[src/rtl/eth_frame_arb.sv]
// ---------------------------------------------------------------------------
// eth_frame_arb
//
// Two-input Ethernet frame arbiter in front of eth_axis_tx. One source is
// granted at a time. The grant is held from the header handshake through the
// payload tlast beat, so frames from the two sources never interleave.
// The header and payload muxes are combinational from the registered grant.
// No data is buffered.
//
// Configuration macro:
//   ETH_ARB_ROUND_ROBIN_EN  defined   -> round-robin on a tie. The port that
//                                        was not granted last wins.
//                           undefined -> fixed priority. Port 0 wins every
//                                        tie.
//
// Parameters:
//   DATA_WIDTH  payload tdata width
//   CNT_WIDTH   width of the per-port completed-frame counters
//
// Ports:
//   clk, rst                        clock, synchronous active-high reset
//   sN_eth_hdr_*      (N = 0, 1)    source header handshake and fields
//   sN_eth_payload_axis_*           source payload stream
//   m_eth_hdr_*                     muxed header towards eth_axis_tx
//   m_eth_payload_axis_*            muxed payload towards eth_axis_tx
//   grant                           one-hot active grant, 00 when idle
//   busy                            high while a frame is in progress
//   frame_cnt0, frame_cnt1          completed frames per port, wrapping
// ---------------------------------------------------------------------------
module eth_frame_arb #(
   parameter int DATA_WIDTH = 8,
   parameter int CNT_WIDTH  = 16
) (
   input  logic                  clk,
   input  logic                  rst,

   input  logic                  s0_eth_hdr_valid,
   output logic                  s0_eth_hdr_ready,
   input  logic [47:0]           s0_eth_dest_mac,
   input  logic [47:0]           s0_eth_src_mac,
   input  logic [15:0]           s0_eth_type,
   input  logic [DATA_WIDTH-1:0] s0_eth_payload_axis_tdata,
   input  logic                  s0_eth_payload_axis_tvalid,
   input  logic                  s0_eth_payload_axis_tlast,
   input  logic                  s0_eth_payload_axis_tuser,
   output logic                  s0_eth_payload_axis_tready,

   input  logic                  s1_eth_hdr_valid,
   output logic                  s1_eth_hdr_ready,
   input  logic [47:0]           s1_eth_dest_mac,
   input  logic [47:0]           s1_eth_src_mac,
   input  logic [15:0]           s1_eth_type,
   input  logic [DATA_WIDTH-1:0] s1_eth_payload_axis_tdata,
   input  logic                  s1_eth_payload_axis_tvalid,
   input  logic                  s1_eth_payload_axis_tlast,
   input  logic                  s1_eth_payload_axis_tuser,
   output logic                  s1_eth_payload_axis_tready,

   output logic                  m_eth_hdr_valid,
   input  logic                  m_eth_hdr_ready,
   output logic [47:0]           m_eth_dest_mac,
   output logic [47:0]           m_eth_src_mac,
   output logic [15:0]           m_eth_type,
   output logic [DATA_WIDTH-1:0] m_eth_payload_axis_tdata,
   output logic                  m_eth_payload_axis_tvalid,
   output logic                  m_eth_payload_axis_tlast,
   output logic                  m_eth_payload_axis_tuser,
   input  logic                  m_eth_payload_axis_tready,

   output logic [1:0]            grant,
   output logic                  busy,
   output logic [CNT_WIDTH-1:0]  frame_cnt0,
   output logic [CNT_WIDTH-1:0]  frame_cnt1
);

   typedef enum logic [1:0] {
      IDLE,
      HDR,
      PAYLOAD
   } state_t;

   state_t               state, state_next;
   logic [1:0]           grant_reg, grant_next;
   logic                 last_grant, last_grant_next;
   logic                 win_port;
   logic                 sel;
   logic                 sel_hdr_valid;
   logic                 sel_tvalid;
   logic                 sel_tlast;
   logic                 sel_tuser;
   logic                 inc0, inc1;
   logic [CNT_WIDTH-1:0] cnt0, cnt1;

   // sel is the granted port index. When idle the grant is 00, so sel
   // points at port 0, but every valid and ready is gated by state anyway.
   assign sel           = grant_reg[1];
   assign sel_hdr_valid = sel ? s1_eth_hdr_valid           : s0_eth_hdr_valid;
   assign sel_tvalid    = sel ? s1_eth_payload_axis_tvalid : s0_eth_payload_axis_tvalid;
   assign sel_tlast     = sel ? s1_eth_payload_axis_tlast  : s0_eth_payload_axis_tlast;
   assign sel_tuser     = sel ? s1_eth_payload_axis_tuser  : s0_eth_payload_axis_tuser;

   assign grant      = grant_reg;
   assign busy       = (state != IDLE);
   assign frame_cnt0 = cnt0;
   assign frame_cnt1 = cnt1;

   // Winner among the current header requests (1 = port 1). Only used in
   // IDLE, when at least one request is present.
   always_comb begin
`ifdef ETH_ARB_ROUND_ROBIN_EN
      if (s0_eth_hdr_valid && s1_eth_hdr_valid) begin
         win_port = ~last_grant;
      end else begin
         win_port = ~s0_eth_hdr_valid;
      end
`else
      win_port = ~s0_eth_hdr_valid;
`endif
   end

   // Next-state logic and all muxed outputs. Non-granted ports never see a
   // ready. The master side only sees a valid in the phase that matches it.
   always_comb begin
      state_next                 = state;
      grant_next                 = grant_reg;
      last_grant_next            = last_grant;
      inc0                       = 1'b0;
      inc1                       = 1'b0;
      s0_eth_hdr_ready           = 1'b0;
      s1_eth_hdr_ready           = 1'b0;
      s0_eth_payload_axis_tready = 1'b0;
      s1_eth_payload_axis_tready = 1'b0;
      m_eth_hdr_valid            = 1'b0;
      m_eth_dest_mac             = sel ? s1_eth_dest_mac : s0_eth_dest_mac;
      m_eth_src_mac              = sel ? s1_eth_src_mac  : s0_eth_src_mac;
      m_eth_type                 = sel ? s1_eth_type     : s0_eth_type;
      m_eth_payload_axis_tdata   = sel ? s1_eth_payload_axis_tdata : s0_eth_payload_axis_tdata;
      m_eth_payload_axis_tvalid  = 1'b0;
      m_eth_payload_axis_tlast   = 1'b0;
      m_eth_payload_axis_tuser   = 1'b0;

      case (state)
         IDLE: begin
            if (s0_eth_hdr_valid || s1_eth_hdr_valid) begin
               grant_next = win_port ? 2'b10 : 2'b01;
               state_next = HDR;
            end
         end

         HDR: begin
            m_eth_hdr_valid = sel_hdr_valid;
            if (sel) begin
               s1_eth_hdr_ready = m_eth_hdr_ready;
            end else begin
               s0_eth_hdr_ready = m_eth_hdr_ready;
            end
            if (sel_hdr_valid && m_eth_hdr_ready) begin
               state_next = PAYLOAD;
            end
         end

         PAYLOAD: begin
            m_eth_payload_axis_tvalid = sel_tvalid;
            m_eth_payload_axis_tlast  = sel_tlast;
            m_eth_payload_axis_tuser  = sel_tuser;
            if (sel) begin
               s1_eth_payload_axis_tready = m_eth_payload_axis_tready;
            end else begin
               s0_eth_payload_axis_tready = m_eth_payload_axis_tready;
            end
            // An errored frame (tuser) still counts and still ends the grant.
            if (sel_tvalid && m_eth_payload_axis_tready && sel_tlast) begin
               inc0            = ~sel;
               inc1            = sel;
               last_grant_next = sel;
               grant_next      = 2'b00;
               state_next      = IDLE;
            end
         end

         default: begin
            grant_next = 2'b00;
            state_next = IDLE;
         end
      endcase
   end

   // State, grant and last-grant registers. After reset, last_grant points
   // at port 1, so port 0 wins the first round-robin tie.
   always_ff @(posedge clk) begin
      if (rst) begin
         state      <= IDLE;
         grant_reg  <= 2'b00;
         last_grant <= 1'b1;
      end else begin
         state      <= state_next;
         grant_reg  <= grant_next;
         last_grant <= last_grant_next;
      end
   end

   // Completed-frame counters. They step in the cycle after the tlast beat
   // and wrap naturally at all-ones.
   always_ff @(posedge clk) begin
      if (rst) begin
         cnt0 <= '0;
         cnt1 <= '0;
      end else begin
         if (inc0) begin
            cnt0 <= cnt0 + CNT_WIDTH'(1);
         end
         if (inc1) begin
            cnt1 <= cnt1 + CNT_WIDTH'(1);
         end
      end
   end

endmodule

[config.mk]
export PLATFORM = asap7
export DESIGN_NAME = eth_frame_arb
export DESIGN_NICKNAME = d
export VERILOG_FILES = /design/src/rtl/eth_frame_arb.sv
export SDC_FILE = /design/constraint.sdc
export NUM_CORES = 1
export LEC_CHECK = 0
export ABC_AREA = 1
export BUFFER_PORTS_ARGS = -buffer_cell BUFx4_ASAP7_75t_R
export CORE_MARGIN = 1.2
export CORE_UTILIZATION = 35
export CORNER = TC
export DETAILED_ROUTE_END_ITERATION = 8
export GPL_TIMING_DRIVEN = 0
export PLACE_DENSITY = 0.73
export SYNTH_ARGS = -nofsm -noshare
export SYNTH_HDL_FRONTEND = slang
export SYNTH_SLANG_ARGS = --single-unit
[constraint.sdc]
# times in ps, capacitances in fF
create_clock -name clk -period 340 [get_ports clk]
set_input_delay 34 -clock clk [delete_from_list [all_inputs] [get_ports clk]]
set_output_delay 34 -clock clk [all_outputs]
set_load 1 [all_outputs]
==> impl_metrics.toml, run 1 <==
[outcome]
status = "complete, no violations"

[synthesis]
yosysWarnings = 1
seq_area_frac_synth_pct = 17.3
ys_ff_latch = 36
ys_types = 26
syn_inst = 595
netlist_area_um2 = 60.5
avgSynthCellArea_um2 = 0.102
synth_nets = 847

[setup_path]
r2r_cells = 9
cp_max_fo = 10
critPathKind = "reg -> out"
r2r_slack_ps = 39
r2r-end = "frame_cnt1[0]"
crit_slowest_cell = "DFFHQNx1"
r2r-start = "grant[1]"
cp-start-kind = "flip-flop"
max_stage_delay_ps = 60
crit_required_ps = 306
critPathArrivalTime_ps = 296
crit_chain = "BUFx6f, BUFx2, BUFx3, AND2x2, AO21x1, BUFx4"
crit_path_end_kind = "primary output"

[final_layout]
post-route-util_pct = 62.9
diodes = 0
regArea_um2 = 10.5
drive_gt1_share_pct = 59.8
mostFrequentLayoutCells = "419 x BUFx4, 127 x AND2x2, 125 x AO21x1, 65 x NOR2x1, 58 x NAND2x1"
syn_to_final_growth_pct = 76.0
stdcell_area_um2 = 107
layout_commonest_cell = "BUFx4"
multi_input_area_um2 = 44.8
layout.cells.non_filler = 1114
nNetsFinal = 1269
fillers = 1010

[timing]
setup-violations-final = 0
finalMaxSlewViolations = 0
rsz0062_at_grt = "false"
min_period_ps = 330
finalClockSkew_ps = 3.10
whs_ps = 17.2
fmax_mhz = 3030
tns_ps = 0
fin_crit_sh_pct = 97.2
slew_headroom_pct = 72.3
worst-slew-pin-transition_ps = 88.7
hold_violations = 0

[floorplanning]
ioPinCount = 415
fp-row-count = 48
dieWidth_um = 15.5
dieArea_um2 = 242
dieHeight_um = 15.5
initial_core_util_pct = 35.7
coreArea_um2 = 169

[flow_run]
maxCapViolCount = 0

[clock_network]
htreeDepth = 2
cts-buffers-inserted = 5
cts_root_buf = "BUFx4"
tritoncts = "built"
cts_sinks = 36
cts-root-to-sink-buffers = 2
insertion_delay_ps = 55
cts.clk_slew.worst_paths_ps = 23

[min_path]
whs_path_depth = 4
holdPathEnd = "state[0]"
hp-start = "m_eth_hdr_ready"
min_path_type = "in -> reg"

[place]
io_buffers = 414
gp_congestion = 0.634
place_inst = 1105
dp_hpwl_um = 2470
place_area_um2 = 106

[power]
clock_power_share_pct = 16.4
p_int_uw = 355
p_sw_uw = 133
leakage_nw = 106
power_frac_comb_pct = 57.7
p_seq_share_pct = 26.0
peakVddDrop_uv = 1560
switching_share_pct = 27.3
power_density_nw_per_um2 = 4580

[grt]
grt_util_all_layers_pct = 13.4
first_global_vias = 6614
grt_overflow = 0
grt_max_degree = 11
grt_pass1_wl_um = 3990

[route]
drtIter0Drc = 103
vias = 6943
wl_um = 2760
vias_per_cell = 6.23
wl_per_cell_um = 2.48
drc = 0
ant_nets = 0
first_pass_iters = 3
## power groups by stage
stage | clock, mW | combinational [mW] | sequential [mW]
after floorplan | 0 | 0.116 | 0.132
after global placement | 0 | 0.280 | 0.132
after detailed placement | 0 | 0.281 | 0.132
after CTS | 0.0805 | 0.283 | 0.127
after global routing | 0.0838 | 0.292 | 0.127
final | 0.0798 | 0.281 | 0.127
## critical path, delay by kind of cell, from the launching register on
family | cells | cell delay [ps]
and+or+nand+nor | 1 | 24
AOI/OAI and AO/OA | 1 | 25
DFF | 1 | 60
buffers and inverters | 4 | 126
## worst max-delay path by stage
stage                        start  depth (start not counted)              to
final                     grant[1]                          6   m_eth_type[3]
after global routing      grant[1]                          6  m_eth_type[11]
after CTS                 grant[1]                          6  m_eth_type[11]
after detailed placement  grant[1]                          8   frame_cnt0[0]
after global placement    grant[1]                          8   frame_cnt0[0]
after floorplan           grant[1]                          8   frame_cnt0[0]
## synthesized netlist by cell type (all sizes together)
master / number / share of area, %
AND2: 127 / 18
AND3: 8 / 1.5
AND4: 1 / 0.17
AO21: 125 / 18
AOI21: 36 / 6.9
AOI211: 2 / 0.58
BUF: 34 / 4.6
DFFHQN: 36 / 17
INV: 54 / 3.9
NAND2: 65 / 10
NAND3: 3 / 1.2
NOR2: 69 / 10
NOR3: 2 / 0.53
OA21: 5 / 0.84
OA211: 1 / 0.19
OAI21: 22 / 4.2
OR2: 1 / 0.14
OR3: 1 / 0.14
OR4: 1 / 0.17
XOR2: 2 / 0.53
## cell type report
class | instances | share of cell area, %
Sequential cell | 36 | 9.86
Buffer | 33 | 2.61
Inverter | 54 | 2.23
Timing Repair Buffer | 416 | 39.8
Clock buffer | 8 | 0.726
Tap cell | 96 | 2.63
Multi-Input combinational cell | 471 | 42.1
## per-layer routing
metal	up-vias	track usage (%)	wire length (um)
M1	2750	-	-
M2	3304	26.6	914
M3	636	21.2	988
M4	253	10.7	537
M5	0	8.29	323
M6	0	0	0
M7	-	0	0
## cells by family after synthesis
kind of cell	share of synthesized area, %
and+or+nand+nor	42.7
AOI/OAI and AO/OA	30.9
buffers and inverters	8.55
DFF	17.3
xor gates and xnor gates	0.530
## stage by stage
step,worst slack (ps),power [mW]
after floorplan,63.4,0.249
after global placement,43.5,0.413
after detailed placement,42.5,0.413
after CTS,8.44,0.490
after global routing,1.75,0.503
final,9.54,0.488
## repair_timing
| item | in CTS | in global routing |
|---|---|---|
| gates resized for setup | 1 | 3 |
| setup endpoints to repair | 61 | 3 |
| setup buffers | 2 | 0 |
| pin swaps | 0 | 0 |
| hold buffers | 0 | 0 |
No activity file was read; power rests on OpenSTA's default activity.
==> inputs of run 2 (changes only) <==
--- a/config.mk
+++ b/config.mk
@@ -7,12 +7,14 @@
 export LEC_CHECK = 0
 export ABC_AREA = 1
 export BUFFER_PORTS_ARGS = -buffer_cell BUFx4_ASAP7_75t_R
+export CELL_PAD_IN_SITES_DETAIL_PLACEMENT = 0
+export CELL_PAD_IN_SITES_GLOBAL_PLACEMENT = 2
 export CORE_MARGIN = 1.2
-export CORE_UTILIZATION = 35
+export CORE_UTILIZATION = 20
 export CORNER = TC
 export DETAILED_ROUTE_END_ITERATION = 8
 export GPL_TIMING_DRIVEN = 0
-export PLACE_DENSITY = 0.73
+export PLACE_DENSITY_LB_ADDON = 0.1
 export SYNTH_ARGS = -nofsm -noshare
 export SYNTH_HDL_FRONTEND = slang
 export SYNTH_SLANG_ARGS = --single-unit
==> run 2 against run 1 <==
  * Worst setup slack gained 3.9 ps
  * Worst hold slack gained 0.39 ps
  * Design area is 0.99% higher
  * Fmax grew 1.2%
  * First-iteration DRC count fell by 14%
  * Sequential cell count is the same
  * Count of clock-buffer cells in the layout decreased by 1
  * Clock skew increased by 1.1 ps
  * Largest cell class unchanged
==> impl_metrics.toml, run 2 (synthesis gave the netlist of run 1 again) <==
[min_path]
whs_path_depth = 4
holdPathEnd = "state[0]"
min_path_type = "in -> reg"
hp-start = "m_eth_hdr_ready"

[setup_path]
critPathArrivalTime_ps = 293
cp_max_fo = 10
r2r_cells = 10
r2r-start = "grant[1]"
critPathKind = "reg -> out"
crit_required_ps = 306
r2r_slack_ps = 21
r2r-end = "frame_cnt0[0]"
cp-start-kind = "flip-flop"
crit_path_end_kind = "primary output"

[route]
first_pass_iters = 2
wl_per_cell_um = 2.67
vias = 6724
vias_per_cell = 5.87
drc = 0
ant_nets = 0
wl_um = 3060
drtIter0Drc = 89

[grt]
grt_max_degree = 11
first_global_vias = 6268
grt_overflow = 0
grt_pass1_wl_um = 4230
grt_util_all_layers_pct = 9.04

[final_layout]
regArea_um2 = 10.5
fillers = 1592
nNetsFinal = 1271
mostFrequentLayoutCells = "419 x BUFx4, 127 x AND2x2, 125 x AO21x1, 65 x NOR2x1, 58 x NAND2x1"
diodes = 0
multi_input_area_um2 = 44.8
drive_gt1_share_pct = 59.9
syn_to_final_growth_pct = 77.7
layout_commonest_cell = "BUFx4"

[timing]
fin_crit_sh_pct = 96.0
setup-violations-final = 0
rsz0062_at_grt = "true"
slew_headroom_pct = 70.1
finalMaxSlewViolations = 0
finalClockSkew_ps = 4.18
hold_violations = 0
worst-slew-pin-transition_ps = 95.8
fmax_mhz = 3060
whs_ps = 17.6
min_period_ps = 327

[power]
power_uw = 489
leakage_nw = 107
peakVddDrop_uv = 1230
power_density_nw_per_um2 = 4550

[place]
io_buffers = 414
gp_congestion = 0.621
dp_hpwl_um = 2730

[floorplanning]
ioPinCount = 415
fp-row-count = 63
coreArea_um2 = 295
dieWidth_um = 19.8
dieArea_um2 = 392
initial_core_util_pct = 20.5
dieHeight_um = 19.8

[clock_network]
tritoncts = "built"
cts_sinks = 36
cts_root_buf = "BUFx4"
cts.clk_slew.worst_paths_ps = 22
insertion_delay_ps = 57
cts-root-to-sink-buffers = 2
cts-buffers-inserted = 5
htreeDepth = 2
cts_hold_repair.buffers = 0

[flow_run]
maxCapViolCount = 0

[outcome]
status = "complete, no violations"
[run 2: routing by layer]
metal	vias up	routed length, um	track usage (%)
M7	-	0	0
M6	0	0	0
M5	2	330	4.64
M4	235	544	7.21
M3	556	1180	16.0
M2	3177	1010	17.1
M1	2754	-	-
[run 2: through the flow]
step / TNS [ps] / worst slack, ps / instances / utilization (%) / instance area (um2)
detailed placement: 0 / 33.7 / 1135 / 36.1 / 106
floorplan: 0 / 63.4 / 595 / - / 60.5
finish: 0 / 13.4 / 1145 / 36.5 / 108
global placement: 0 / 36.2 / 1135 / 36.1 / 106
CTS: 0 / 3.51 / 1146 / 36.5 / 108
global route: -2.32 / -0.487 / 1145 / 36.5 / 108
[run 2: final cells by class]
type | count | area share (%)
multi-input combinational | 471 | 41.7
timing repair buffer | 418 | 39.6
sequential | 36 | 9.76
tap | 126 | 3.42
buffer | 33 | 2.62
inverter | 54 | 2.21
clock buffer | 7 | 0.691
[run 2: critical path, stage by stage (launching register included)]
cell,delay [ps]
DFFHQNx1,60
BUFx6f,28
BUFx2,35
BUFx2,37
AND2x2,26
AO21x1,21
BUFx4,27
[run 2: repair_timing]
| item | 4_1_cts | 5_1_grt |
|---|---|---|
| resized for setup | 1 | 5 |
| gates cloned | 0 | 0 |
| setup buffers | 4 | 0 |
| setup endpoints to repair | 61 | 36 |
[run 2: report_power, final]
part / total [mW] / internal, mW / leakage [nW] / switching, mW
Clock: 0.0808 / 0.0374 / 0.870 / 0.0434
Sequential: 0.127 / 0.126 / 7.89 / 0.000576
Combinational: 0.282 / 0.191 / 97.8 / 0.0902
[run 2: worst max path at each step]
stage          startpoint                end  slack, ps  cells after the start
2_1_floorplan    grant[1]      frame_cnt0[0]         63                      8
3_3_place_gp     grant[1]      frame_cnt0[0]         36                      8
3_5_place_dp     grant[1]      frame_cnt0[0]         34                      8
4_1_cts          grant[1]     m_eth_type[11]          4                      6
5_1_grt          grant[1]  m_eth_src_mac[20]       -0.5                      6
6_report         grant[1]  m_eth_src_mac[18]         13                      6
==> inputs of run 3 (changes only) <==
--- a/config.mk
+++ b/config.mk
@@ -5,12 +5,11 @@
 export SDC_FILE = /design/constraint.sdc
 export NUM_CORES = 1
 export LEC_CHECK = 0
-export ABC_AREA = 1
 export BUFFER_PORTS_ARGS = -buffer_cell BUFx4_ASAP7_75t_R
 export CELL_PAD_IN_SITES_DETAIL_PLACEMENT = 0
 export CELL_PAD_IN_SITES_GLOBAL_PLACEMENT = 2
 export CORE_MARGIN = 1.2
-export CORE_UTILIZATION = 20
+export CORE_UTILIZATION = 19
 export CORNER = TC
 export DETAILED_ROUTE_END_ITERATION = 8
 export GPL_TIMING_DRIVEN = 0
==> run 3 against run 2 <==
  * Wire length is 4.9% lower
  * Worst hold slack worse by 1.7 ps
  * Clock skew is 1.0 ps lower
  * Fmax is 4.9% higher
  * Total power is 0.49% higher
  * Worst setup slack better by 15 ps
  * Sequential share of layout area is 0.64 points higher
  * Critical path type unchanged
==> impl_metrics.toml, run 3 <==
[power]
p_int_uw = 360
p_seq_share_pct = 25.8
power_uw = 492
peakVddDrop_uv = 1630
switching_share_pct = 26.7
power_density_nw_per_um2 = 4870
power_frac_comb_pct = 57.7
p_sw_uw = 131
leakage_nw = 104
clock_power_share_pct = 16.5

[timing]
finalMaxSlewViolations = 0
fmax_mhz = 3210
slew_headroom_pct = 78.7
fin_crit_sh_pct = 91.6
setup-violations-final = 0
worst-slew-pin-transition_ps = 68.2
tns_ps = 0
hold_violations = 0
finalClockSkew_ps = 3.17
whs_ps = 15.8
rsz0062_at_grt = "false"
min_period_ps = 311

[route]
first_pass_iters = 3
vias_per_cell = 6.29
vias = 6758
wl_m4_um = 475
drtIter0Drc = 63
drc = 0
wl_per_cell_um = 2.71
ant_nets = 0
wl_um = 2910
route.m3.wl_um = 1150
wl_m2_um = 963

[outcome]
status = "complete, no violations"

[clock_network]
cts-root-to-sink-buffers = 2
cts_setup_buffers = 0
cts_sinks = 36
insertion_delay_ps = 56
tritoncts = "built"
cts.clk_slew.worst_paths_ps = 23
cts_root_buf = "BUFx4"
htreeDepth = 2
cts-buffers-inserted = 5

[floorplanning]
ioPinCount = 415
dieWidth_um = 19.3
dieHeight_um = 19.3
fp-row-count = 62
initial_core_util_pct = 19.3
dieArea_um2 = 373
coreArea_um2 = 282

[synthesis]
yosysTopAreaCell = "AO21x1"
ys_async_sr_fraction_pct = 0
syn_inst = 530
netlist_area_um2 = 54.4
yosysTopAreaCellShare_pct = 22.5
ys_ff_latch = 36
avgSynthCellArea_um2 = 0.103
yosysWarnings = 1
synth_area_leaders = "AO21x1 23%, AND2x2 21%, DFFHQNx1 19%"
synth_nets = 782
synthTopCellsByCount = "140 x AO21x1, 132 x AND2x2, 42 x INVx1"
ys_types = 26
synth.most_common_cell = "AO21x1"
synth_flop_cell = "DFFHQNx1"
seq_area_frac_synth_pct = 19.3

[setup_path]
critPathArrivalTime_ps = 277
crit_required_ps = 306
crit_slowest_cell = "DFFHQNx1"
crit_path_end_kind = "primary output"
crit_chain = "INVx1, BUFx2, BUFx2, AO21x1, BUFx4"
cp_max_fo = 10
cp-start-kind = "flip-flop"
cpLargestDelayFamily = "buffers and inverters"
critPathKind = "reg -> out"
max_stage_delay_ps = 61
cpMostUsedCell = "BUFx2"
path_buf_inv = 4

[place]
place_inst = 1067
dp_hpwl_um = 2550
gp_congestion = 0.615
io_buffers = 413

[final_layout]
syn_to_final_growth_pct = 85.5
drive_gt1_share_pct = 66.2
diodes = 0
layout_commonest_cell = "BUFx4"
mostFrequentLayoutCells = "418 x BUFx4, 140 x AO21x1, 132 x AND2x2, 42 x INVx1, 36 x DFFHQNx1"
layout.cells.non_filler = 1074
nNetsFinal = 1201
post-route-util_pct = 35.8

[min_path]
min_path_type = "in -> reg"

[grt]
grt_util_all_layers_pct = 8.83
grt_overflow = 0
grt_pass1_wl_um = 3970
first_global_vias = 6322
grt_max_degree = 11

[flow_run]
maxCapViolCount = 0
-- run 3: cell types whose count changed after synthesis, moves of 11 or more --
cell | previous run | this run
AOI21x1 | 36 | 3
OAI21x1 | 22 | 10
OR3x1 | 1 | 12
OR2x2 | 1 | 13
INVx1 | 54 | 42
OR5x1 | 0 | 13
NAND2x1 | 58 | 4
AO21x1 | 125 | 140
NOR2x1 | 65 | 15
-- run 3: cell families (layout without fill, tap and decap cells) --
kind of cell	after synthesis	after routing	share of synthesized area (%)
XOR/XNOR	2	2	0.589
flip-flops	36	36	19.3
buffers and inverters	84	504	9.49
AND/OR/NAND/NOR	236	236	40.5
AO/OA/AOI/OAI	172	172	30.1
-- run 3: path summary, 6_finish.rpt --
check        cells past startpoint  slack (ps)      startpoint                 end
max                              5          29        grant[1]  m_eth_dest_mac[10]
min                              3          16             rst      frame_cnt1[14]
max reg2reg                      5          59        grant[1]      frame_cnt1[15]
min reg2reg                      1          60  frame_cnt1[11]      frame_cnt1[11]
-- run 3: what timing repair did --
item / in CTS / in global routing
hold endpoints to repair: 0 / 0
resized for setup: 0 / 3
hold buffers: 0 / 0
endpoints found under the setup margin: 0 / 48
-- run 3: area by class of cell --
| cell class | count | area (um2) |
|---|---|---|
| Timing Repair Buffer | 413 | 42.2 |
| Multi-Input combinational cell | 410 | 38.8 |
| Fill cell | 1508 | 181 |
| Tap cell | 124 | 3.62 |
| Inverter | 43 | 1.92 |
| Clock buffer | 8 | 0.773 |
| Buffer | 40 | 3.21 |
| Sequential cell | 36 | 10.5 |
-- run 3: through the flow --
| stage | cell area, um2 | worst slack [ps] |
|---|---|---|
| after floorplan | 54.4 | 82.8 |
| after global routing | 101 | 12.0 |
| final | 101 | 28.7 |
| after global placement | 100 | 65.4 |
| after CTS | 101 | 4.66 |
| after detailed placement | 100 | 66.8 |
-- run 3: power by group through the flow --
stage          clock network (mW)  logic [mW]  registers, mW
4_1_cts                    0.0826       0.288          0.127
6_report                   0.0812       0.284          0.127
3_5_place_dp                    0       0.287          0.132
5_1_grt                    0.0864       0.297          0.127
2_1_floorplan                   0       0.117          0.132
3_3_place_gp                    0       0.289          0.132
-- run 3: layer usage --
layer | GRT usage, % | up-vias
M1 | - | 2657
M6 | 0 | 0
M5 | 5.02 | 2
M7 | 0 | -
M3 | 16.1 | 577
M2 | 16.5 | 3269
M4 | 6.25 | 253
-- run 3: worst min-delay path, cell delays in order --
cell and delay [ps]:
BUFx2 21, OR5x1 24, OAI21x1 8
